This run uses the IHP SG13G2 PDK with a modified .lib file. The gates' delay, capacitance and power values were changed, so the results differ from those of the original IHP SG13G2. The other PDK files (.lef, .gds, wire RC) are unchanged.

[src/rtl/zeroriscy_lockstep_soc.sv]
// Dual-lane lockstep SoC top. Two identical lanes each walk a fixed
// program of N_ITER steps, advancing a sequential fetch address and
// accumulating a checksum. A comparator publishes the agreed checksum
// once both lanes are done, or ERR_CODE if the lanes disagree.
//
// Handshake: there is no valid/ready pair here; fetch_enable_i_N is a
// level-sensitive run enable sampled on every rising edge, and mem_flag
// is a sticky "result valid" indicator that stays set until reset.
module zeroriscy_lockstep_soc #(
  parameter logic [31:0] BOOT_ADDR = 32'h0000_0080,
  parameter int unsigned N_ITER    = 10,
  parameter logic [31:0] ERR_CODE  = 32'hDEAD_BEEF
) (
  input  logic        clk_i,
  input  logic        rst_i,
  input  logic        fetch_enable_i_1,
  input  logic        fetch_enable_i_2,
  output logic [31:0] mem_flag,
  output logic [31:0] mem_result,
  output logic [31:0] instr_addr1,
  output logic [31:0] instr_addr2
);

  typedef enum logic [1:0] {
    IDLE = 2'd0,
    RUN  = 2'd1,
    DONE = 2'd2
  } lane_state_t;

  localparam logic [31:0] N_ITER_W = 32'(N_ITER);

  // Lane state, visible hierarchically for checkers and fault injection.
  lane_state_t lane1_state;
  lane_state_t lane2_state;
  logic [31:0] cnt1;
  logic [31:0] cnt2;
  logic [31:0] acc1;
  logic [31:0] acc2;

  // Lane 1: IDLE -> RUN on enable, one program step per enabled edge, DONE after N_ITER steps.
  always_ff @(posedge clk_i) begin
    if (rst_i) begin
      lane1_state <= IDLE;
      cnt1        <= '0;
      acc1        <= '0;
      instr_addr1 <= BOOT_ADDR;
    end else begin
      case (lane1_state)
        IDLE: begin
          if (fetch_enable_i_1) lane1_state <= RUN;
        end
        RUN: begin
          if (fetch_enable_i_1) begin
            cnt1        <= cnt1 + 32'd1;
            acc1        <= acc1 + cnt1 + 32'd1;
            instr_addr1 <= instr_addr1 + 32'd4;
            if (cnt1 + 32'd1 == N_ITER_W) lane1_state <= DONE;
          end
        end
        DONE: begin
          lane1_state <= DONE;
        end
        default: lane1_state <= IDLE;
      endcase
    end
  end

  // Lane 2: identical to lane 1, driven by its own enable.
  always_ff @(posedge clk_i) begin
    if (rst_i) begin
      lane2_state <= IDLE;
      cnt2        <= '0;
      acc2        <= '0;
      instr_addr2 <= BOOT_ADDR;
    end else begin
      case (lane2_state)
        IDLE: begin
          if (fetch_enable_i_2) lane2_state <= RUN;
        end
        RUN: begin
          if (fetch_enable_i_2) begin
            cnt2        <= cnt2 + 32'd1;
            acc2        <= acc2 + cnt2 + 32'd1;
            instr_addr2 <= instr_addr2 + 32'd4;
            if (cnt2 + 32'd1 == N_ITER_W) lane2_state <= DONE;
          end
        end
        DONE: begin
          lane2_state <= DONE;
        end
        default: lane2_state <= IDLE;
      endcase
    end
  end

  // Comparator: publish once when both lanes are done; result and flag are sticky until reset.
  always_ff @(posedge clk_i) begin
    if (rst_i) begin
      mem_flag   <= '0;
      mem_result <= '0;
    end else if (lane1_state == DONE && lane2_state == DONE && mem_flag == 32'd0) begin
      mem_result <= (acc1 == acc2) ? acc1 : ERR_CODE;
      mem_flag   <= 32'd1;
    end
  end

endmodule

[config.mk]
export PLATFORM = ihp-sg13g2
export DESIGN_NAME = zeroriscy_lockstep_soc
export DESIGN_NICKNAME = d
export VERILOG_FILES = /design/src/rtl/zeroriscy_lockstep_soc.sv
export SDC_FILE = /design/constraint.sdc
export NUM_CORES = 1
export LEC_CHECK = 0
export BUFFER_PORTS_ARGS = -buffer_cell sg13g2_buf_2
export CORE_ASPECT_RATIO = 1.5
export CORE_MARGIN = 20
export CORE_UTILIZATION = 30
export DETAILED_ROUTE_END_ITERATION = 12
export HOLD_SLACK_MARGIN = 0.15
export LIB_FILES = /design/modified/sg13g2_stdcell_typ_1p20V_25C.lib
export SLEW_MARGIN = 15
export SYNTH_ARGS = -nofsm -noshare
export SYNTH_HDL_FRONTEND = slang
export SYNTH_SLANG_ARGS = --single-unit
export TNS_END_PERCENT = 50
[constraint.sdc]
create_clock -name clk_i -period 3.3 [get_ports clk_i]
set_input_delay 0.165 -clock clk_i [delete_from_list [all_inputs] [get_ports clk_i]]
set_output_delay 0.165 -clock clk_i [all_outputs]
set_load 0.005 [all_outputs]
[ihp-sg13g2_excerpts/config.mk]
# Excerpt of ihp-sg13g2/config.mk
# A value set with ?= is a default, which the design's own settings replace.
export DONT_USE_CELLS += \
sg13g2_lgcp_1 \
sg13g2_sighold \
sg13g2_slgcp_1 \
sg13g2_dfrbp_2
export MIN_ROUTING_LAYER    ?= Metal2
export MAX_ROUTING_LAYER    ?= Metal5
[ihp-sg13g2_excerpts/tech.lef]
# Excerpt of ihp-sg13g2/lef/sg13g2_tech.lef
LAYER Metal2
  TYPE ROUTING ;
  DIRECTION VERTICAL ;
  PITCH 0.48 ;
  WIDTH 0.20 ;
END Metal2
LAYER Metal3
  TYPE ROUTING ;
  DIRECTION HORIZONTAL ;
  PITCH 0.42 ;
  WIDTH 0.20 ;
END Metal3
LAYER Metal4
  TYPE ROUTING ;
  DIRECTION VERTICAL ;
  PITCH 0.48 ;
  WIDTH 0.20 ;
END Metal4
LAYER Metal5
  TYPE ROUTING ;
  DIRECTION HORIZONTAL ;
  PITCH 0.42 ;
  WIDTH 0.20 ;
END Metal5
# Excerpt of ihp-sg13g2/lef/sg13g2_stdcell.lef
SITE CoreSite
  CLASS CORE ;
  SIZE 0.48 BY 3.78 ;
END CoreSite
[ihp-sg13g2_excerpts/setRC.tcl]
# Excerpt of ihp-sg13g2/setRC.tcl
# kohm/um and pF/um, for estimates until the routed wires are extracted.
set_layer_rc -layer Metal2 -resistance 2.53519E-03 -capacitance 1.69121E-04
set_layer_rc -layer Metal3 -resistance 1.54329E-03 -capacitance 1.82832E-04
set_layer_rc -layer Metal4 -resistance 6.31424E-04 -capacitance 1.66454E-04
set_layer_rc -layer Metal5 -resistance 6.84051E-04 -capacitance 8.57431E-05
set_wire_rc -signal -resistance 2.07259E-03 -capacitance 1.73072E-04
set_wire_rc -clock -resistance 2.48603E-03 -capacitance 1.44812E-04
[ihp-sg13g2_excerpts/modified/cells.lib]
/* modified .lib: these are not the original PDK's values */
/* An excerpt, not the whole library; the values are the modified ones that the flow read. It holds,
   for a selection of cell families, the type with the most total area after synthesis of run 1.
   Some cells of the worst setup path after synthesis of run 1 are included. Some of that path's
   arcs have their delay table, with only the index points near the path's slews and loads. Of an
   arc's conditions, only those that set its delay on the path are kept. Further tables are
   examples, with their first few index points only. Other cells, attributes and tables are omitted.
   */
/* /design/modified/sg13g2_stdcell_typ_1p20V_25C.lib (modified) */
library (sg13g2_stdcell_typ_1p20V_25C) {
  delay_model : table_lookup;
  capacitive_load_unit (1,pf);
  leakage_power_unit : "1pW";
  time_unit : "1ns";
  voltage_unit : "1V";
  input_threshold_pct_fall : 50;
  input_threshold_pct_rise : 50;
  nom_voltage : 1.2;
  output_threshold_pct_fall : 50;
  output_threshold_pct_rise : 50;
  slew_lower_threshold_pct_fall : 20;
  slew_lower_threshold_pct_rise : 20;
  slew_upper_threshold_pct_fall : 80;
  slew_upper_threshold_pct_rise : 80;
  power_lut_template (POWER_7x7ds1) {
    variable_1 : input_transition_time;
    variable_2 : total_output_net_capacitance;
  }
  lu_table_template (TIMING_DELAY_7x7ds1) {
    variable_1 : input_net_transition;
    variable_2 : total_output_net_capacitance;
  }
  power_lut_template (passive_POWER_7x1ds1) {
    variable_1 : input_transition_time;
  }
  cell (sg13g2_a21oi_1) {
    area : 9.072;
    cell_leakage_power : 140.807;
    pin (Y) {
      direction : "output";
      function : "!((A1*A2)+B1)";
      timing () {
        related_pin : "A1";
        timing_sense : negative_unate;
        timing_type : combinational;
        cell_rise (TIMING_DELAY_7x7ds1) {
          index_1 ("0.0186, 0.0966, 0.174");
          index_2 ("0.001, 0.0234, 0.039");
          values ( \
            "0.0408119, 0.155472, 0.2338", \
            "0.0632036, 0.183711, 0.262409", \
            "0.0754608, 0.207453, 0.287152" \
          );
        }
      }
    }
    pin (A1) {
      direction : "input";
      capacitance : 0.00274267;
      rise_capacitance : 0.00271719;
      fall_capacitance : 0.00276815;
    }
    pin (A2) {
      direction : "input";
      capacitance : 0.00277504;
      rise_capacitance : 0.0028172;
      fall_capacitance : 0.00273288;
    }
    pin (B1) {
      direction : "input";
      capacitance : 0.00261924;
      rise_capacitance : 0.00268341;
      fall_capacitance : 0.00255509;
    }
  }
  cell (sg13g2_and2_1) {
    area : 9.072;
    cell_leakage_power : 187.15;
    pin (X) {
      direction : "output";
      function : "(A*B)";
    }
    pin (A) {
      direction : "input";
      capacitance : 0.00279682;
      rise_capacitance : 0.00279881;
      fall_capacitance : 0.00279481;
    }
    pin (B) {
      direction : "input";
      capacitance : 0.00278973;
      rise_capacitance : 0.00284845;
      fall_capacitance : 0.00273101;
    }
  }
  cell (sg13g2_and3_2) {
    area : 12.7008;
    pin (X) {
      direction : "output";
      function : "(A*B*C)";
      timing () {
        related_pin : "C";
        timing_sense : positive_unate;
        timing_type : combinational;
        cell_rise (TIMING_DELAY_7x7ds1) {
          index_1 ("0.0186, 0.0966");
          index_2 ("0.001, 0.0468, 0.078");
          values ( \
            "0.105009, 0.179694, 0.217649", \
            "0.130228, 0.205145, 0.243405" \
          );
        }
      }
    }
    pin (A) {
      direction : "input";
      capacitance : 0.00280991;
      rise_capacitance : 0.0028058;
      fall_capacitance : 0.00281401;
    }
    pin (B) {
      direction : "input";
      capacitance : 0.00277636;
      rise_capacitance : 0.00282791;
      fall_capacitance : 0.0027248;
    }
    pin (C) {
      direction : "input";
      capacitance : 0.00278062;
      rise_capacitance : 0.00284456;
      fall_capacitance : 0.00271669;
    }
  }
  cell (sg13g2_buf_1) {
    area : 7.2576;
    cell_leakage_power : 110.317;
    pin (X) {
      direction : "output";
      function : "A";
    }
    pin (A) {
      direction : "input";
      capacitance : 0.00185598;
      rise_capacitance : 0.00188004;
      fall_capacitance : 0.00183192;
    }
  }
  cell (sg13g2_buf_4) {
    area : 14.5152;
    pin (X) {
      direction : "output";
      function : "A";
      timing () {
        related_pin : "A";
        timing_sense : positive_unate;
        timing_type : combinational;
        cell_fall (TIMING_DELAY_7x7ds1) {
          index_1 ("0.0186, 0.0966");
          index_2 ("0.001, 0.0936, 0.156");
          values ( \
            "0.0730602, 0.148176, 0.189609", \
            "0.116819, 0.193114, 0.234731" \
          );
        }
      }
    }
    pin (A) {
      direction : "input";
      capacitance : 0.00303576;
      rise_capacitance : 0.00316454;
      fall_capacitance : 0.00290699;
    }
  }
  cell (sg13g2_dfrbpq_1) {
    area : 48.9888;
    cell_leakage_power : 975.086;
    pin (Q) {
      direction : "output";
      function : "IQ";
      timing () {
        related_pin : "CLK";
        timing_sense : non_unate;
        timing_type : rising_edge;
        cell_fall (TIMING_DELAY_7x7ds1) {
          index_1 ("0.0186, 0.0966, 0.174");
          index_2 ("0.001, 0.0234");
          values ( \
            "0.114171, 0.154747", \
            "0.142002, 0.182671", \
            "0.160711, 0.201359" \
          );
        }
      }
    }
    pin (CLK) {
      direction : "input";
      capacitance : 0.00285277;
      rise_capacitance : 0.00305843;
      fall_capacitance : 0.00261283;
      internal_power () {
        rise_power (passive_POWER_7x1ds1) {
          index_1 ("0.0186, 0.0966");
          values ( \
            "0.00950025, 0.00916803" \
          );
        }
      }
    }
    pin (D) {
      direction : "input";
      capacitance : 0.00146221;
      rise_capacitance : 0.00145182;
      fall_capacitance : 0.00147261;
    }
    pin (RESET_B) {
      direction : "input";
      capacitance : 0.00523926;
      rise_capacitance : 0.00524949;
      fall_capacitance : 0.00523073;
    }
    ff (IQ,IQN) {
      clear : "RESET_B'";
      clocked_on : "CLK";
      next_state : "D";
    }
  }
  cell (sg13g2_inv_1) {
    area : 5.4432;
    cell_leakage_power : 68.6735;
    pin (Y) {
      direction : "output";
      function : "!(A)";
      timing () {
        related_pin : "A";
        timing_sense : negative_unate;
        timing_type : combinational;
        cell_rise (TIMING_DELAY_7x7ds1) {
          index_1 ("0.0186, 0.0966");
          index_2 ("0.001, 0.0234");
          values ( \
            "0.0207703, 0.0857459", \
            "0.0402317, 0.128653" \
          );
        }
      }
    }
    pin (A) {
      direction : "input";
      capacitance : 0.00209324;
      rise_capacitance : 0.00213102;
      fall_capacitance : 0.00205547;
    }
  }
  cell (sg13g2_mux2_1) {
    area : 18.144;
    cell_leakage_power : 426.166;
    pin (X) {
      direction : "output";
      function : "(!S*A0)+(S*A1)";
      timing () {
        related_pin : "A0";
        timing_sense : positive_unate;
        timing_type : combinational;
        cell_rise (TIMING_DELAY_7x7ds1) {
          index_1 ("0.0186, 0.0966");
          index_2 ("0.001, 0.0234");
          values ( \
            "0.0730967, 0.138437", \
            "0.105955, 0.171603" \
          );
        }
      }
    }
    pin (A0) {
      direction : "input";
      capacitance : 0.00247469;
      rise_capacitance : 0.00251248;
      fall_capacitance : 0.00243689;
    }
    pin (A1) {
      direction : "input";
      capacitance : 0.0025673;
      rise_capacitance : 0.00260494;
      fall_capacitance : 0.00252966;
    }
    pin (S) {
      direction : "input";
      capacitance : 0.00449478;
      rise_capacitance : 0.00453597;
      fall_capacitance : 0.00445359;
    }
  }
  cell (sg13g2_nand2_1) {
    area : 7.2576;
    cell_leakage_power : 133.243;
    pin (Y) {
      direction : "output";
      function : "!(A*B)";
    }
    pin (A) {
      direction : "input";
      capacitance : 0.00253962;
      rise_capacitance : 0.00257632;
      fall_capacitance : 0.00250291;
    }
    pin (B) {
      direction : "input";
      capacitance : 0.00262075;
      rise_capacitance : 0.00272451;
      fall_capacitance : 0.00251698;
    }
  }
  cell (sg13g2_nand3b_1) {
    area : 12.7008;
    pin (Y) {
      direction : "output";
      function : "!(!A_N*B*C)";
      timing () {
        related_pin : "A_N";
        timing_sense : positive_unate;
        timing_type : combinational;
        cell_fall (TIMING_DELAY_7x7ds1) {
          index_1 ("0.0186, 0.0966");
          index_2 ("0.001, 0.0234");
          values ( \
            "0.0845244, 0.237603", \
            "0.119557, 0.272657" \
          );
        }
      }
    }
    pin (A_N) {
      direction : "input";
      capacitance : 0.00195585;
      rise_capacitance : 0.00198222;
      fall_capacitance : 0.00192948;
    }
    pin (B) {
      direction : "input";
      capacitance : 0.00261632;
      rise_capacitance : 0.00270934;
      fall_capacitance : 0.00252329;
    }
    pin (C) {
      direction : "input";
      capacitance : 0.00263106;
      rise_capacitance : 0.00273781;
      fall_capacitance : 0.00252431;
    }
  }
  cell (sg13g2_nor2_1) {
    area : 7.2576;
    cell_leakage_power : 131.019;
    pin (Y) {
      direction : "output";
      function : "!(A+B)";
      internal_power () {
        related_pin : "B";
        rise_power (POWER_7x7ds1) {
          index_1 ("0.0186, 0.0966, 0.174");
          index_2 ("0.001, 0.0234, 0.039");
          values ( \
            "0.00206115, 0.00244667, 0.00244898", \
            "0.00198418, 0.00221294, 0.00224572", \
            "0.00212636, 0.00219253, 0.0022101" \
          );
        }
      }
    }
    pin (A) {
      direction : "input";
      capacitance : 0.00325353;
      rise_capacitance : 0.00322303;
      fall_capacitance : 0.00328402;
    }
    pin (B) {
      direction : "input";
      capacitance : 0.00312339;
      rise_capacitance : 0.00320226;
      fall_capacitance : 0.00304451;
    }
  }
  cell (sg13g2_nor2_2) {
    area : 10.8864;
    pin (Y) {
      direction : "output";
      function : "!(A+B)";
      timing () {
        related_pin : "A";
        timing_sense : negative_unate;
        timing_type : combinational;
        cell_rise (TIMING_DELAY_7x7ds1) {
          index_1 ("0.0186, 0.0966");
          index_2 ("0.001, 0.0234, 0.039");
          values ( \
            "0.0346672, 0.0934586, 0.133373", \
            "0.0552007, 0.12047, 0.161085" \
          );
        }
      }
    }
    pin (A) {
      direction : "input";
      capacitance : 0.00620955;
      rise_capacitance : 0.00616063;
      fall_capacitance : 0.00625847;
    }
    pin (B) {
      direction : "input";
      capacitance : 0.00599662;
      rise_capacitance : 0.0061537;
      fall_capacitance : 0.00583954;
    }
  }
  cell (sg13g2_o21ai_1) {
    area : 9.072;
    cell_leakage_power : 136.771;
    pin (Y) {
      direction : "output";
      function : "!((A1+A2)*B1)";
      timing () {
        related_pin : "A1";
        timing_sense : negative_unate;
        timing_type : combinational;
        cell_rise (TIMING_DELAY_7x7ds1) {
          index_1 ("0.0186, 0.0966, 0.174");
          index_2 ("0.001, 0.0234");
          values ( \
            "0.0501311, 0.16772", \
            "0.0715112, 0.192024", \
            "0.085413, 0.212824" \
          );
        }
      }
    }
    pin (A1) {
      direction : "input";
      capacitance : 0.00364127;
      rise_capacitance : 0.00374131;
      fall_capacitance : 0.00354123;
    }
    pin (A2) {
      direction : "input";
      capacitance : 0.00360785;
      rise_capacitance : 0.00380974;
      fall_capacitance : 0.00340595;
    }
    pin (B1) {
      direction : "input";
      capacitance : 0.0034664;
      rise_capacitance : 0.00356359;
      fall_capacitance : 0.00336921;
    }
  }
  cell (sg13g2_or2_1) {
    area : 9.072;
    cell_leakage_power : 216.003;
    pin (X) {
      direction : "output";
      function : "(A+B)";
      timing () {
        related_pin : "A";
        timing_sense : positive_unate;
        timing_type : combinational;
        cell_rise (TIMING_DELAY_7x7ds1) {
          index_1 ("0.0186, 0.0966, 0.174");
          index_2 ("0.001, 0.0234");
          values ( \
            "0.0715857, 0.155373", \
            "0.118784, 0.203236", \
            "0.149221, 0.234777" \
          );
        }
      }
    }
    pin (A) {
      direction : "input";
      capacitance : 0.00227125;
      rise_capacitance : 0.00226256;
      fall_capacitance : 0.00227993;
    }
    pin (B) {
      direction : "input";
      capacitance : 0.00211335;
      rise_capacitance : 0.00216104;
      fall_capacitance : 0.00206565;
    }
  }
  cell (sg13g2_tiehi) {
    area : 7.2576;
    cell_leakage_power : 92.3251;
    pin (L_HI) {
      direction : "output";
      function : "1";
    }
  }
  cell (sg13g2_xnor2_1) {
    area : 14.5152;
    cell_leakage_power : 272.674;
    pin (Y) {
      direction : "output";
      function : "!(A^B)";
      internal_power () {
        related_pin : "B";
        rise_power (POWER_7x7ds1) {
          index_1 ("0.0186, 0.0966");
          index_2 ("0.001, 0.0234, 0.039");
          values ( \
            "0.00739783, 0.00736709, 0.00719925", \
            "0.00708425, 0.00723086, 0.00719523" \
          );
        }
      }
    }
    pin (A) {
      direction : "input";
      capacitance : 0.00522826;
      rise_capacitance : 0.00525913;
      fall_capacitance : 0.0051974;
    }
    pin (B) {
      direction : "input";
      capacitance : 0.00473213;
      rise_capacitance : 0.00475194;
      fall_capacitance : 0.00471232;
    }
  }
  cell (sg13g2_xor2_1) {
    area : 14.5152;
    pin (X) {
      direction : "output";
      function : "(A^B)";
      timing () {
        related_pin : "B";
        timing_sense : positive_unate;
        timing_type : combinational;
        when : "!A";
        cell_fall (TIMING_DELAY_7x7ds1) {
          index_1 ("0.0186, 0.0966, 0.174, 0.3294");
          index_2 ("0.001, 0.0234");
          values ( \
            "0.102015, 0.178764", \
            "0.141344, 0.219913", \
            "0.168126, 0.248671", \
            "0.206094, 0.290571" \
          );
        }
      }
    }
    pin (A) {
      direction : "input";
      capacitance : 0.0053431;
      rise_capacitance : 0.00540669;
      fall_capacitance : 0.0052795;
    }
    pin (B) {
      direction : "input";
      capacitance : 0.00477612;
      rise_capacitance : 0.0048516;
      fall_capacitance : 0.00470064;
    }
  }
}
(results with the modified .lib)
# After elaboration in Yosys (flattened, before gate mapping)
# Index checks and enable logic that the tools add are counted.
dict set report totals {
  wordCells 49
  inputBits 4
  latchBits 0
  romBits 0
  regBits 229
  ram_bits 0
  output_inout_bits 128
  memories 0
}
dict set report classes {
  mul 0
  n_eq_ne 13
  n_addsub 8
  reduce_logical 9
  magnitude_cmp 0
  muxes 9
  div 0
  shifts 0
  bitwise 0
}
# operator n
set ops {}
lappend ops {{32-bit by 1-bit adder with 32-bit output (second input constant)} 4}
lappend ops {{32-bit by 3-bit adder with 32-bit output (second input constant)} 2}
lappend ops {{32-bit adder} 2}
lappend ops {{32-bit by 4-bit == test with 1-bit output (second input constant)} 2}
lappend ops {{32-bit == test} 1}
lappend ops {{32-bit logical NOT} 1}
lappend ops {{32-bit two-way mux} 1}
lappend ops {{2-bit two-way mux} 6}
lappend ops {{2-bit != test (second input constant)} 6}
lappend ops {{2-bit case mux with 3 select lines} 2}
lappend ops {{3-bit AND reduction} 2}
lappend ops {{2-bit by 1-bit == test with 1-bit output (second input constant)} 2}
lappend ops {{2-bit == test (second input constant)} 2}
lappend ops {{2-bit logical NOT} 2}
lappend ops {{2-bit AND reduction} 2}
lappend ops {{1-bit logical AND} 2}

# Depth between registers and ports, before layout
# Gate-level depths: netlist of run 1.
dict set report logic_depth {
  word_depth 5
  depth_mapped 18
  depth_no_buf 14
}

# Worst setup path before layout of run 1
# Ideal clock, no wire load.
dict set report synth_path {
  path_type {register -> register}
  start {register lane2_state[1]}
  end {register instr_addr2[31]}
  synth_period_minus_slack_ps 2336
  setup_ps 90
  t_arrival_ps 2246
  required_ps 3210
  path_buffers 4
  setup_slack_ps 964
  stages_incl_launch_ff 19
  cell_sequence {dfrbpq_1 buf_8 nand3b_1 buf_4 nor2_2 and4_1 buf_8 and4_1 and4_2 and4_2 and4_1 and3_2 and4_1 and2_1 and2_1 buf_8 nand4_1 xor2_1 nor2_1}
}
dict set report synth_via {
  elab_chain_cells 2
}
# element line
set synth_lines {}
lappend synth_lines {{start, declared} 34} ;# lane_state_t lane2_state;
lappend synth_lines {{start signal, assigned} 71} ;# lane2_state <= IDLE;
lappend synth_lines {{start signal, assigned} 78} ;# if (fetch_enable_i_2) lane2_state <= RUN;
lappend synth_lines {{start signal, assigned} 85} ;# if (cnt2 + 32'd1 == N_ITER_W) lane2_state <= DONE;
lappend synth_lines {{2-bit by 1-bit == test with 1-bit output} 76} ;# case (lane2_state)
lappend synth_lines {{2-bit AND reduction (no line)} -}
lappend synth_lines {{end signal, assigned} 84} ;# instr_addr2 <= instr_addr2 + 32'd4;
lappend synth_lines {{end, declared} 21} ;# output logic [31:0] instr_addr2
# No other way between the ends.
# A chain may end at the register's enable or synchronous reset.

# Worst setup path after layout of run 1
dict set report layout_path {
  start {input fetch_enable_i_2}
  end {register instr_addr2[31]}
}
dict set report layout_via {
  elab_chain_cells 1
}
# element line
set layout_lines {}
lappend layout_lines {{start, declared} 17} ;# input logic fetch_enable_i_2,
lappend layout_lines {{2-bit AND reduction (no line)} -}
# No other way between the ends.

# Use of the excerpt's cells after synthesis of run 1
# cell_type n area_um2
set synth_cells_by_type {}
lappend synth_cells_by_type {dfrbpq_1 225 11022.5}
lappend synth_cells_by_type {xnor2_1 149 2162.8}
lappend synth_cells_by_type {nor2_1 295 2141.0}
lappend synth_cells_by_type {xor2_1 111 1611.2}
lappend synth_cells_by_type {buf_1 191 1386.2}
lappend synth_cells_by_type {o21ai_1 86 780.2}
lappend synth_cells_by_type {nand2_1 107 776.6}
lappend synth_cells_by_type {a21oi_1 75 680.4}
lappend synth_cells_by_type {and2_1 38 344.7}
lappend synth_cells_by_type {inv_1 55 299.4}
lappend synth_cells_by_type {or2_1 26 235.9}
lappend synth_cells_by_type {nand3b_1 10 127.0}
lappend synth_cells_by_type {buf_4 3 43.5}
lappend synth_cells_by_type {mux2_1 1 18.1}
lappend synth_cells_by_type {and3_2 1 12.7}
lappend synth_cells_by_type {nor2_2 1 10.9}
lappend synth_cells_by_type {tiehi 1 7.3}
lappend synth_cells_by_type {{types not in the excerpt (19)} 277 3123.5}
lappend synth_cells_by_type {total 1652 24783.8}

# Worst setup path after synthesis of run 1, arc by arc
# Ideal clock, no wire load.
dict set report synth_path_start {
  path_type {register -> register}
  launch_clk_at_ns 0.0000
}
# cell_type arc edge_in_out input_transition_ns load_cap_pF arc_delay_ns
set synth_path_arcs {}
lappend synth_path_arcs {dfrbpq_1 {CLK to Q} {rise to fall} 0.0000 0.0069 0.1182}
lappend synth_path_arcs {buf_8 {A to X} {fall to fall} 0.0233 0.0154 0.0823}
lappend synth_path_arcs {nand3b_1 {A_N to Y} {fall to fall} 0.0253 0.0029 0.1006}
lappend synth_path_arcs {buf_4 {A to X} {fall to fall} 0.0580 0.0230 0.1132}
lappend synth_path_arcs {nor2_2 {A to Y} {fall to rise} 0.0393 0.0131 0.0729}
lappend synth_path_arcs {and4_1 {D to X} {rise to rise} 0.0716 0.0071 0.1524}
lappend synth_path_arcs {buf_8 {A to X} {rise to rise} 0.0462 0.0169 0.0883}
lappend synth_path_arcs {and4_1 {D to X} {rise to rise} 0.0272 0.0131 0.1576}
lappend synth_path_arcs {and4_2 {D to X} {rise to rise} 0.0652 0.0130 0.1773}
lappend synth_path_arcs {and4_2 {D to X} {rise to rise} 0.0518 0.0130 0.1732}
lappend synth_path_arcs {and4_1 {D to X} {rise to rise} 0.0518 0.0103 0.1563}
lappend synth_path_arcs {and3_2 {C to X} {rise to rise} 0.0563 0.0130 0.1368}
lappend synth_path_arcs {and4_1 {D to X} {rise to rise} 0.0448 0.0076 0.1458}
lappend synth_path_arcs {and2_1 {B to X} {rise to rise} 0.0476 0.0076 0.0863}
lappend synth_path_arcs {and2_1 {B to X} {rise to rise} 0.0378 0.0071 0.0818}
lappend synth_path_arcs {buf_8 {A to X} {rise to rise} 0.0363 0.0157 0.0822}
lappend synth_path_arcs {nand4_1 {C to Y} {rise to fall} 0.0260 0.0047 0.1233}
lappend synth_path_arcs {xor2_1 {B to X} {fall to fall} 0.1043 0.0030 0.1512}
lappend synth_path_arcs {nor2_1 {B to Y} {fall to rise} 0.0682 0.0014 0.0465}
dict set report synth_path_end {
  t_arrival_ns 2.2461
  required_ns 3.2100
  setup_slack_ns 0.9638
}

(results with the modified .lib)
==> results of run 1 <==
cell type report:
type | count | area, sq um
Clock buffer | 42 | 1874
Clock inverter | 1 | 18.14
Fill cell | 5276 | 53010
Inverter | 55 | 299.4
Multi-Input combinational cell | 1163 | 11830
Sequential cell | 225 | 11020
Tie cell | 260 | 1887
Timing Repair Buffer | 181 | 1517
logic make-up after synthesis:
kind of cell    count (synthesis)  synth area share, %
compound gates                208                8.211
xor+xnor                      260                15.23
buf+inv                       262                7.746
flops                         225                44.47
mux                             1              0.07321
other cells                     2              0.05857
simple gates                  694                24.21
final timing paths:
kind	start	to	slack, ps	depth (start not counted)
worst min-delay path	lane1_state[1]$_SDFFE_PP0P_	lane1_state[0]$_SDFFE_PP0P_	230	1
worst max register to register	acc2[18]$_SDFFE_PP0P_	mem_result[24]$_SDFFE_PP0P_	760	8
worst max-delay path	fetch_enable_i_2	instr_addr2[31]$_SDFFE_PP0P_	660	16
worst min register to register	lane1_state[1]$_SDFFE_PP0P_	lane1_state[0]$_SDFFE_PP0P_	230	1
through the flow:
stage	hold WS, ps	instances	area, sq um	total power, mW	utilization (%)
after global placement	228.7	1881	26500	3.327	32.54
after detailed placement	237.3	1881	26500	3.329	32.54
after global routing	252.2	1927	28450	6.487	34.92
after CTS	242.4	1927	28450	6.362	34.92
final	234.3	1927	28450	6.336	34.92
after floorplan	192.8	1910	26660	3.310	-
layer usage:
layer / part of all wire, % / global-route usage [%] / wire, um / up-vias
Metal1: - / - / - / 5823
Metal2: 59 / 16.69 / 28850 / 4870
Metal3: 38 / 7.860 / 18470 / 302
Metal4: 3.9 / 0.2307 / 1912 / 2
Metal5: 0.035 / 0 / 17 / -
power by group through the flow:
stage	clock, mW	sequential, mW	combinational, mW
after floorplan	0	3.21	0.0955
after global placement	0	3.22	0.109
after detailed placement	0	3.22	0.110
after CTS	3.06	3.19	0.113
after global routing	3.16	3.19	0.136
final	3.03	3.19	0.118
worst max-delay path, cell delays in order:
cell and delay [ps]:
dlygate4sd3_1 430, buf_2 120, nand3b_1 140, nor2_2 140, and4_1 210, and4_1 190, and4_2 190, and4_2 180
and4_1 170, and3_2 150, and4_1 150, and2_1 90, and2_1 110, nand4_1 150, xor2_1 160, nor2_1 70
cells in the final DEF (no fill, tap or decap), drive strengths merged:
cell type / netlist / routed
a21oi: 75 / 75
o21ai: 86 / 86
nand3b: 10 / 10
dlygate4sd3: 0 / 3
nor4: 32 / 32
or4: 4 / 4
buf: 207 / 220
dfrbpq: 225 / 225
tiehi: 1 / 225
nor2b: 8 / 8
xnor2: 149 / 149
xor2: 111 / 111
and3: 19 / 19
a22oi: 23 / 23
inv: 55 / 56
a221oi: 11 / 11
or2: 26 / 26
and2: 38 / 38
nand3: 54 / 54
tielo: 1 / 35
nand2b: 6 / 6
nor3: 38 / 38
a21o: 13 / 13
or3: 10 / 10
mux2: 1 / 1
nor2: 296 / 296
nand4: 22 / 22
and4: 24 / 24
nand2: 107 / 107
state kept, by name, summed over array words and instances, names as in the netlist:
signal / flops
acc1: 32
acc2: 32
cnt1: 32
cnt2: 32
instr_addr1: 30
instr_addr2: 30
lane1_state: 2
lane2_state: 2
mem_flag: 1
mem_result: 32
what timing repair did:
item / in CTS / in global routing
setup buffers: 0 / 0
setup endpoints to repair: 0 / 0
hold buffers: 3 / 0
endpoints found under the hold margin: 4 / 0
==> results.md, run 1 <==
- Status: completed
- Die Footprint: 107700 sq um
- Post-CTS sizing: 0
- Final cycle utilization of the critical path: 79.90%
- Final hold viol count: 0
- Core ar.: 81460 sq um
- Mean Syn Cell Area: 15.00 sq um
- Synth warn: 1
- PwrDens: 222.8 nW/um^2
- CTS tree: built
- Post-DP HPWL: 39160 um
- Final worst slack: 663.4 ps
- Largest net degree at the start of global routing: 9
- Fmax: 379.3 MHz
- Tapcell count: 0
- Final wirelength: 49250 um
- Clock slew at reported path FFs: 30 ps
- RSZ-0062 raised after global routing: false
- CTS root buf: buf_16
- Overflow after GRT: 0
- Clock latency on the worst-skew pair: 300 ps
- Share of the synthesized area in the top cell type: 44.47%
- Min cycle time layout: 2637 ps
- Most common library cells after synthesis: nor2_1, dfrbpq_1, buf_1
- First-pass GRT wire length: 75290 um
- Slew @ Worst Pin: 1051 ps
- Setup Viol. Count Final: 0
- Sequential share of the synthesized area: 44.47%
- Final Skew: 10.09 ps
- Final setup TNS: 0 ps
- IO Count: 132
- WP data arrival: 2840 ps
- Detailed Route Iter0 Violations: 547
- Count leader, synth: nor2_1
- CTS H-tree depth: 3
- Die H: 392.0 um
- # diodes: 0
- Worst Path Max Fanout: 5
- Gate power share: 1.9%
- Row cnt: 92
- Initial Utilization: 30.43%
- Max VDD drop: 3503 uV
- Drt pass-1 iters: 5
- Max-fanout violation count: 0
- Clock power frac: 47.8%
- P_int: 5.391 mW
- Worst Path Required: 3510 ps
- Cell taking the most area after synthesis: dfrbpq_1
- Routed WL per cell: 25.56 um
- Leakage: 5412 nW
- Area Growth Syn to Fin: 14.77%
- Max-cap violations: 0
- Max-Slew Margin vs Limit: 58.09%
- Yosys reg bits: 225
- Total Routing Usage GR: 5.950%
- Gpl congestion: 0.5190
- Critical Path Source Type: primary input
- Pre-CTS setup slack: 820.6 ps
- Sw Ratio: 14.83%
- Mapped cell area: 24780 sq um
- TritonCTS Buffers: 38
- Vias in the first global route: 10750
- Fraction of layout instances using a drive strength above 1: 7.680%
- Ranking of synthesized cells by area: dfrbpq_1, xnor2_1, nor2_1
- Synth Instances: 1652
- Initial antenna violation count: 0
- Drt drc: 0
- Worst hold path type: reg -> reg
- DIE WIDTH: 274.7 um
- TritonCTS sink count: 225
- Slew Viols, Final: 0
- Vias: 11000
- Final net count: 1928
- Setup crit end kind: flip-flop
- Clock buffer depth: 3
- Vias per cell: 5.707
- Final ANT Viol Nets: 0
- Most common flop cell mapped by yosys: dfrbpq_1
- Seq pwr share: 50.3%
- Netlist cell types: 36
- CP Class: in -> reg
- Number of I/O port buffers: 96
- Switching pwr: 0.9398 mW
No activity file was read; power rests on OpenSTA's default activity.
==> inputs of run 2 (changes only) <==
==> constraint.sdc (replaced) <==
create_clock -name clk_i -period 2.5 [get_ports clk_i]
set_input_delay 0.125 -clock clk_i [delete_from_list [all_inputs] [get_ports clk_i]]
set_output_delay 0.125 -clock clk_i [all_outputs]
set_load 0.005 [all_outputs]
(results with the modified .lib)
==> run 2 against run 1 <==
Sequential power grew 32%. First-iteration DRC count shrank 7.5%. Register-to-register slack lost 620 ps. Clock skew shrank 3.2 ps. Total power grew 32%. Largest cell class unchanged. Clock power grew 32%. Non-clock buffer count grew 10.
==> results.md, run 2 (synthesized netlist as in run 1, its figures left out) <==
- First-pass GRT wire length: 75770 um (was 75290 um)
- Core ar.: 81460 sq um (unchanged)
- Critical Path Source Type: flip-flop (was primary input)
- Final net count: 1938 (was 1928)
- Final ANT Viol Nets: 0 (unchanged)
- CP Class: reg -> reg (was in -> reg)
- Drt drc: 0 (unchanged)
- Setup crit end kind: flip-flop (unchanged)
- Detailed Route Iter0 Violations: 506 (was 547)
- Multi-input gate area: 11840 sq um (was 11830 sq um)
- Setup Viol. Count Final: 0 (unchanged)
- CTS tree: built (unchanged)
- Sequential Area: 11020 sq um (unchanged)
- Slew Viols, Final: 0 (unchanged)
- Max-Slew Margin vs Limit: 74.68% (was 58.09%)
- Fmax: 423.5 MHz
- Overflow after GRT: 0 (unchanged)
- Clock latency on the worst-skew pair: 300 ps (about the same)
- Post-DP HPWL: 39700 um (was 39160 um)
- CTS H-tree depth: 3 (unchanged)
- Die Footprint: 107700 sq um (unchanged)
- Drt pass-1 iters: 5 (unchanged)
- # diodes: 0 (unchanged)
- Worst hold slack: 218.8 ps (was 234.3 ps)
- Vias: 10940 (was 11000)
- Status: completed (unchanged)
- Initial Utilization: 30.43% (unchanged)
- Number of I/O port buffers: 96 (unchanged)
- Commonest non-fill, non-tap cell in the layout: nor2_1 (unchanged)
- PwrDens: 292.9 nW/um^2 (was 222.8 nW/um^2)
- Leakage: 5398 nW (was 5412 nW)
- Worst Path Max Fanout: 5 (unchanged)
- Vias in the first global route: 10690 (was 10750)
- Vias per cell: 5.648 (was 5.707)
- Clock slew at reported path FFs: 30 ps (about the same)
- TritonCTS sink count: 225 (unchanged)
- Max VDD drop: 5796 uV (was 3503 uV)
- CTS root buf: buf_16 (unchanged)
- Final Skew: 6.896 ps (was 10.09 ps)
- Final Util: 35.03% (was 34.92%)
- Min-Delay Path Depth: 5 (was 1)
- Final wirelength: 49460 um (was 49250 um)
- Die H: 392.0 um (unchanged)
- RSZ-0062 raised after global routing: true (was false)
- Gpl congestion: 0.5186 (was 0.5190)
- Row cnt: 92 (unchanged)
- Slew @ Worst Pin: 635.0 ps (was 1051 ps)
- DIE WIDTH: 274.7 um (unchanged)
- Worst Reg2Reg Path Length in Cells: 14 (was 8)
- IO Count: 132 (unchanged)
- Worst Path Required: 2710 ps (was 3510 ps)
- Final setup TNS: 0 ps (unchanged)
- Min cycle time layout: 2361 ps
- Max-cap violations: 0 (unchanged)
- Commonest non-fill, non-tap cells in the layout: nor2_1, dfrbpq_1, tiehi, xnor2_1, xor2_1 (unchanged)
- Tapcell count: 0 (unchanged)
- Fillers: 5290 (was 5276)
- Routed WL per cell: 25.53 um (was 25.56 um)
- Worst hold path type: in -> reg (was reg -> reg)
- TritonCTS Buffers: 38 (unchanged)
- Total Routing Usage GR: 5.985% (was 5.950%)
- Final cycle utilization of the critical path: 94.45%
- Largest net degree at the start of global routing: 9 (unchanged)
- Final hold viol count: 0 (unchanged)
- Area Growth Syn to Fin: 15.12% (was 14.77%)
- Max-fanout violation count: 0 (unchanged)
- Initial antenna violation count: 1 (was 0)
- WP data arrival: 2570 ps (was 2840 ps)
- Pwr Total: 8.356 mW (was 6.336 mW)
- Fraction of layout instances using a drive strength above 1: 7.796% (was 7.680%)
- Clock buffer depth: 3 (unchanged)
## run 2: cell types whose count changed in the layout (fill, tap and decap cells not counted)
cell / before / now
nor2b_2: 0 / 1
nor2b_1: 8 / 7
nor3_2: 2 / 3
nor3_1: 36 / 35
and4_2: 2 / 3
buf_1: 81 / 91
and4_1: 22 / 21
## run 2: metal layers
layer | GRT usage, % | vias up | routed length [um]
Metal1 | - | 5836 | -
Metal4 | 0.1233 | 0 | 2009
Metal5 | 0 | - | 0
Metal3 | 7.938 | 257 | 18420
Metal2 | 16.86 | 4847 | 29030
## run 2: timing repair
item | 4_1_cts | 5_1_grt
resized for setup | 0 | 3
hold endpoints to repair | 5 | 0
hold buffers | 3 | 0
setup buffers | 0 | 3
endpoints found under the setup margin | 0 | 4
## run 2: cell type report
class | count | share of cell area, %
tie | 260 | 6.614
multi-input combinational | 1163 | 41.50
clock buffer | 42 | 6.569
timing repair buffer | 191 | 5.571
clock inverter | 1 | 0.06359
sequential | 225 | 38.63
inverter | 55 | 1.049
## run 2: report_power, final
part           total (mW)  internal, mW  switching, mW
Combinational       0.158        0.0351          0.123
Clock                3.99          2.88           1.10
Sequential           4.21          4.20         0.0101
Total                8.36          7.12           1.23
## run 2: through the flow
step,cell area (sq um),std cells,setup WS [ps]
floorplan,26660,1910,163.8
global placement,26560,1888,133.7
detailed placement,26560,1888,74.30
CTS,28500,1934,112.4
global route,28530,1937,-15.12
finish,28530,1937,138.7
## run 2: final timing paths
check                                   start                      endpoint  slack, ps
setup / recovery  lane2_state[1]$_SDFFE_PP0P_  instr_addr2[31]$_SDFFE_PP0P_        140
hold / removal               fetch_enable_i_2   instr_addr2[5]$_SDFFE_PP0P_        220
setup reg to reg  lane2_state[1]$_SDFFE_PP0P_  instr_addr2[31]$_SDFFE_PP0P_        140
hold reg to reg   lane1_state[1]$_SDFFE_PP0P_   lane1_state[0]$_SDFFE_PP0P_        240
## run 2: worst max-delay path: stages, from the launching register on
cell,delay (ps)
dfrbpq_1,150
nand3b_1,190
nor2_2,160
and4_1,170
and4_1,180
and4_2,190
and4_2,180
and4_1,170
and3_2,140
and4_1,150
and2_1,90
and2_1,110
nand4_1,150
xor2_1,170
nor2_1,60
==> inputs of run 3 (changes only) <==
--- a/config.mk
+++ b/config.mk
@@ -6,12 +6,15 @@
 export NUM_CORES = 1
 export LEC_CHECK = 0
 export BUFFER_PORTS_ARGS = -buffer_cell sg13g2_buf_2
+export CELL_PAD_IN_SITES_DETAIL_PLACEMENT = 0
+export CELL_PAD_IN_SITES_GLOBAL_PLACEMENT = 2
 export CORE_ASPECT_RATIO = 1.5
 export CORE_MARGIN = 20
 export CORE_UTILIZATION = 30
 export DETAILED_ROUTE_END_ITERATION = 12
 export HOLD_SLACK_MARGIN = 0.15
 export LIB_FILES = /design/modified/sg13g2_stdcell_typ_1p20V_25C.lib
+export PLACE_DENSITY_LB_ADDON = 0.1
 export SLEW_MARGIN = 15
 export SYNTH_ARGS = -nofsm -noshare
 export SYNTH_HDL_FRONTEND = slang
==> constraint.sdc (replaced) <==
create_clock -name clk_i -period 2.95 [get_ports clk_i]
set_input_delay 0.1475 -clock clk_i [delete_from_list [all_inputs] [get_ports clk_i]]
set_output_delay 0.1475 -clock clk_i [all_outputs]
set_load 0.005 [all_outputs]
(results with the modified .lib)
==> run 3 against run 2 <==
First-iteration DRC count decreased by 22%. Critical path depth increased by 2. Clock skew increased by 4.2 ps. Via count decreased by 2.8%. Worst setup slack improved by 190 ps. Routed wire length increased by 11%. Core utilization decreased by 0.062 points. Non-clock buffer count decreased by 5.
==> results.md, run 3 (synthesized netlist as in run 1, its figures left out) <==
- Status: completed (unchanged)
- Initial antenna violation count: 0 (was 1)
- Final cycle utilization of the critical path: 88.92%
- Max-cap violations: 0 (unchanged)
- CP Class: in -> reg (was reg -> reg)
- Row cnt: 92 (unchanged)
- Vias per cell: 5.506 (was 5.648)
- Final ANT Viol Nets: 0 (unchanged)
- Ordered list of cells on the worst path: dlygate4sd3_1 > buf_2 > nand3b_1 > nor2_2 > and4_1 > and4_1 > and4_2 > and4_2 > and4_1 > and3_2 > and4_1 > and2_1 > and2_1 > nand4_1 > xor2_1 > nor2_1 (was nand3b_1 > nor2_2 > and4_1 > and4_1 > and4_2 > and4_2 > and4_1 > and3_2 > and4_1 > and2_1 > and2_1 > nand4_1 > xor2_1 > nor2_1)
- Setup Viol. Count Final: 0 (unchanged)
- Critical path buffers and inverters: 2 (was 0)
- Final net count: 1933 (was 1938)
- Die H: 392.0 um (unchanged)
- Routed WL per cell: 28.34 um (was 25.53 um)
- Tapcell count: 0 (unchanged)
- Vias: 10640 (was 10940)
- Commonest non-fill, non-tap cells in the layout: nor2_1, dfrbpq_1, tiehi, xnor2_1, xor2_1 (unchanged)
- Max VDD drop: 3776 uV (was 5796 uV)
- Gpl congestion: 0.5277 (was 0.5186)
- Critical Path Source Type: primary input (was flip-flop)
- Setup crit end kind: flip-flop (unchanged)
- CTS tree: built (unchanged)
- First-pass GRT wire length: 82200 um (was 75770 um)
- Critical path's most frequent cell: and4_1 (unchanged)
- Fmax: 381.2 MHz
- Clock latency on the worst-skew pair: 310 ps (was 300 ps)
- Core ar.: 81460 sq um (unchanged)
- Post-DP HPWL: 43560 um (was 39700 um)
- Vias in the first global route: 10820 (was 10690)
- Drt pass-1 iters: 4 (was 5)
- # diodes: 0 (unchanged)
- Area post-placement: 26540 sq um (was 26560 sq um)
- DIE WIDTH: 274.7 um (unchanged)
- Critical Path Slowest Stage Cell: dlygate4sd3_1 (was nand3b_1)
- WP data arrival: 2840 ps (was 2570 ps)
- Final setup TNS: 0 ps (unchanged)
- RSZ-0062 raised after global routing: false (was true)
- Min cycle time layout: 2623 ps
- Worst hold slack: 218.8 ps (about the same)
- TritonCTS Buffers: 38 (unchanged)
- TritonCTS sink count: 225 (unchanged)
- Flop-to-flop setup slack: 560 ps (was 140 ps)
- CP top delay family: simple AND/OR/NAND/NOR gates (unchanged)
- Max-Slew Margin vs Limit: 75.79% (was 74.68%)
- Area Growth Syn to Fin: 14.91% (was 15.12%)
- Clock buffer depth: 3 (unchanged)
- PwrDens: 250.2 nW/um^2 (was 292.9 nW/um^2)
- IO Count: 132 (unchanged)
- Slew @ Worst Pin: 607.0 ps (was 635.0 ps)
- Number of I/O port buffers: 96 (unchanged)
- CTS H-tree depth: 3 (unchanged)
- Die Footprint: 107700 sq um (unchanged)
- Final wirelength: 54740 um (was 49460 um)
- Clock slew at reported path FFs: 30 ps (about the same)
- Leakage: 5371 nW (was 5398 nW)
- Worst Path Max Fanout: 5 (unchanged)
- Fraction of layout instances using a drive strength above 1: 7.609% (was 7.796%)
- Fillers: 5396 (was 5290)
- Worst Path Required: 3170 ps (was 2710 ps)
- Max-fanout violation count: 0 (unchanged)
- CTS root buf: buf_16 (unchanged)
- Final hold viol count: 0 (unchanged)
- Setup Buffers After CTS: 0 (unchanged)
- Drt drc: 0 (unchanged)
- Final worst slack: 326.8 ps (was 138.7 ps)
- Final Skew: 11.05 ps (was 6.896 ps)
- CP peak stage delay: 430 ps (was 190 ps)
- Initial Utilization: 30.43% (unchanged)
- Overflow after GRT: 0 (unchanged)
- Largest net degree at the start of global routing: 9 (unchanged)
- Total Routing Usage GR: 6.710% (was 5.985%)
- Slew Viols, Final: 0 (unchanged)
- Pre-CTS setup slack: 472.6 ps (was 74.30 ps)
- Final Instance Area: 28480 sq um (was 28530 sq um)
- Commonest non-fill, non-tap cell in the layout: nor2_1 (unchanged)
- Detailed Route Iter0 Violations: 395 (was 506)
- Worst hold path type: reg -> reg (was in -> reg)
- Final Util: 34.96% (was 35.03%)
## run 3: repair_timing
| item | CTS | global route |
|---|---|---|
| hold buffers | 3 | 0 |
| resized for setup | 0 | 0 |
| setup endpoints to repair | 0 | 0 |
| endpoints found under the hold margin | 7 | 0 |
## run 3: area by class of cell
class	count	area, sq um	area share [%]
repair buffers	186	1551	5.447
multi-input cells	1163	11830	41.53
clock buffers	42	1874	6.581
flip-flops and latches	225	11020	38.70
tie cells	260	1887	6.625
inverters	55	299.4	1.051
clock inverters	1	18.14	0.06371
## run 3: power breakdown
group | internal, mW | switching, mW
sequential | 3.56 | 0.00881
clock | 2.44 | 0.971
combinational | 0.0298 | 0.108
total | 6.03 | 1.09
## run 3: worst paths after layout
kind | from | endpoint | cells after the start
setup / recovery | fetch_enable_i_2 | instr_addr2[31]$_SDFFE_PP0P_ | 16
hold / removal | lane1_state[1]$_SDFFE_PP0P_ | lane1_state[0]$_SDFFE_PP0P_ | 1
setup reg to reg | instr_addr2[3]$_SDFFE_PP0P_ | instr_addr2[31]$_SDFFE_PP0P_ | 14
hold reg to reg | lane1_state[1]$_SDFFE_PP0P_ | lane1_state[0]$_SDFFE_PP0P_ | 1
## run 3: per-stage QoR
stage / std cells / total power, mW
final: 1932 / 7.125
after global routing: 1932 / 7.333
after CTS: 1932 / 7.191
after detailed placement: 1886 / 3.734
after global placement: 1886 / 3.735
after floorplan: 1910 / 3.702
## run 3: routing by layer
metal	up-vias	routed length, um	share of wire [%]	GRT usage, %
Metal3	68	22170	40	9.747
Metal1	5820	-	-	-
Metal5	-	14	0.026	0
Metal4	2	379	0.69	0
Metal2	4747	32180	59	17.96
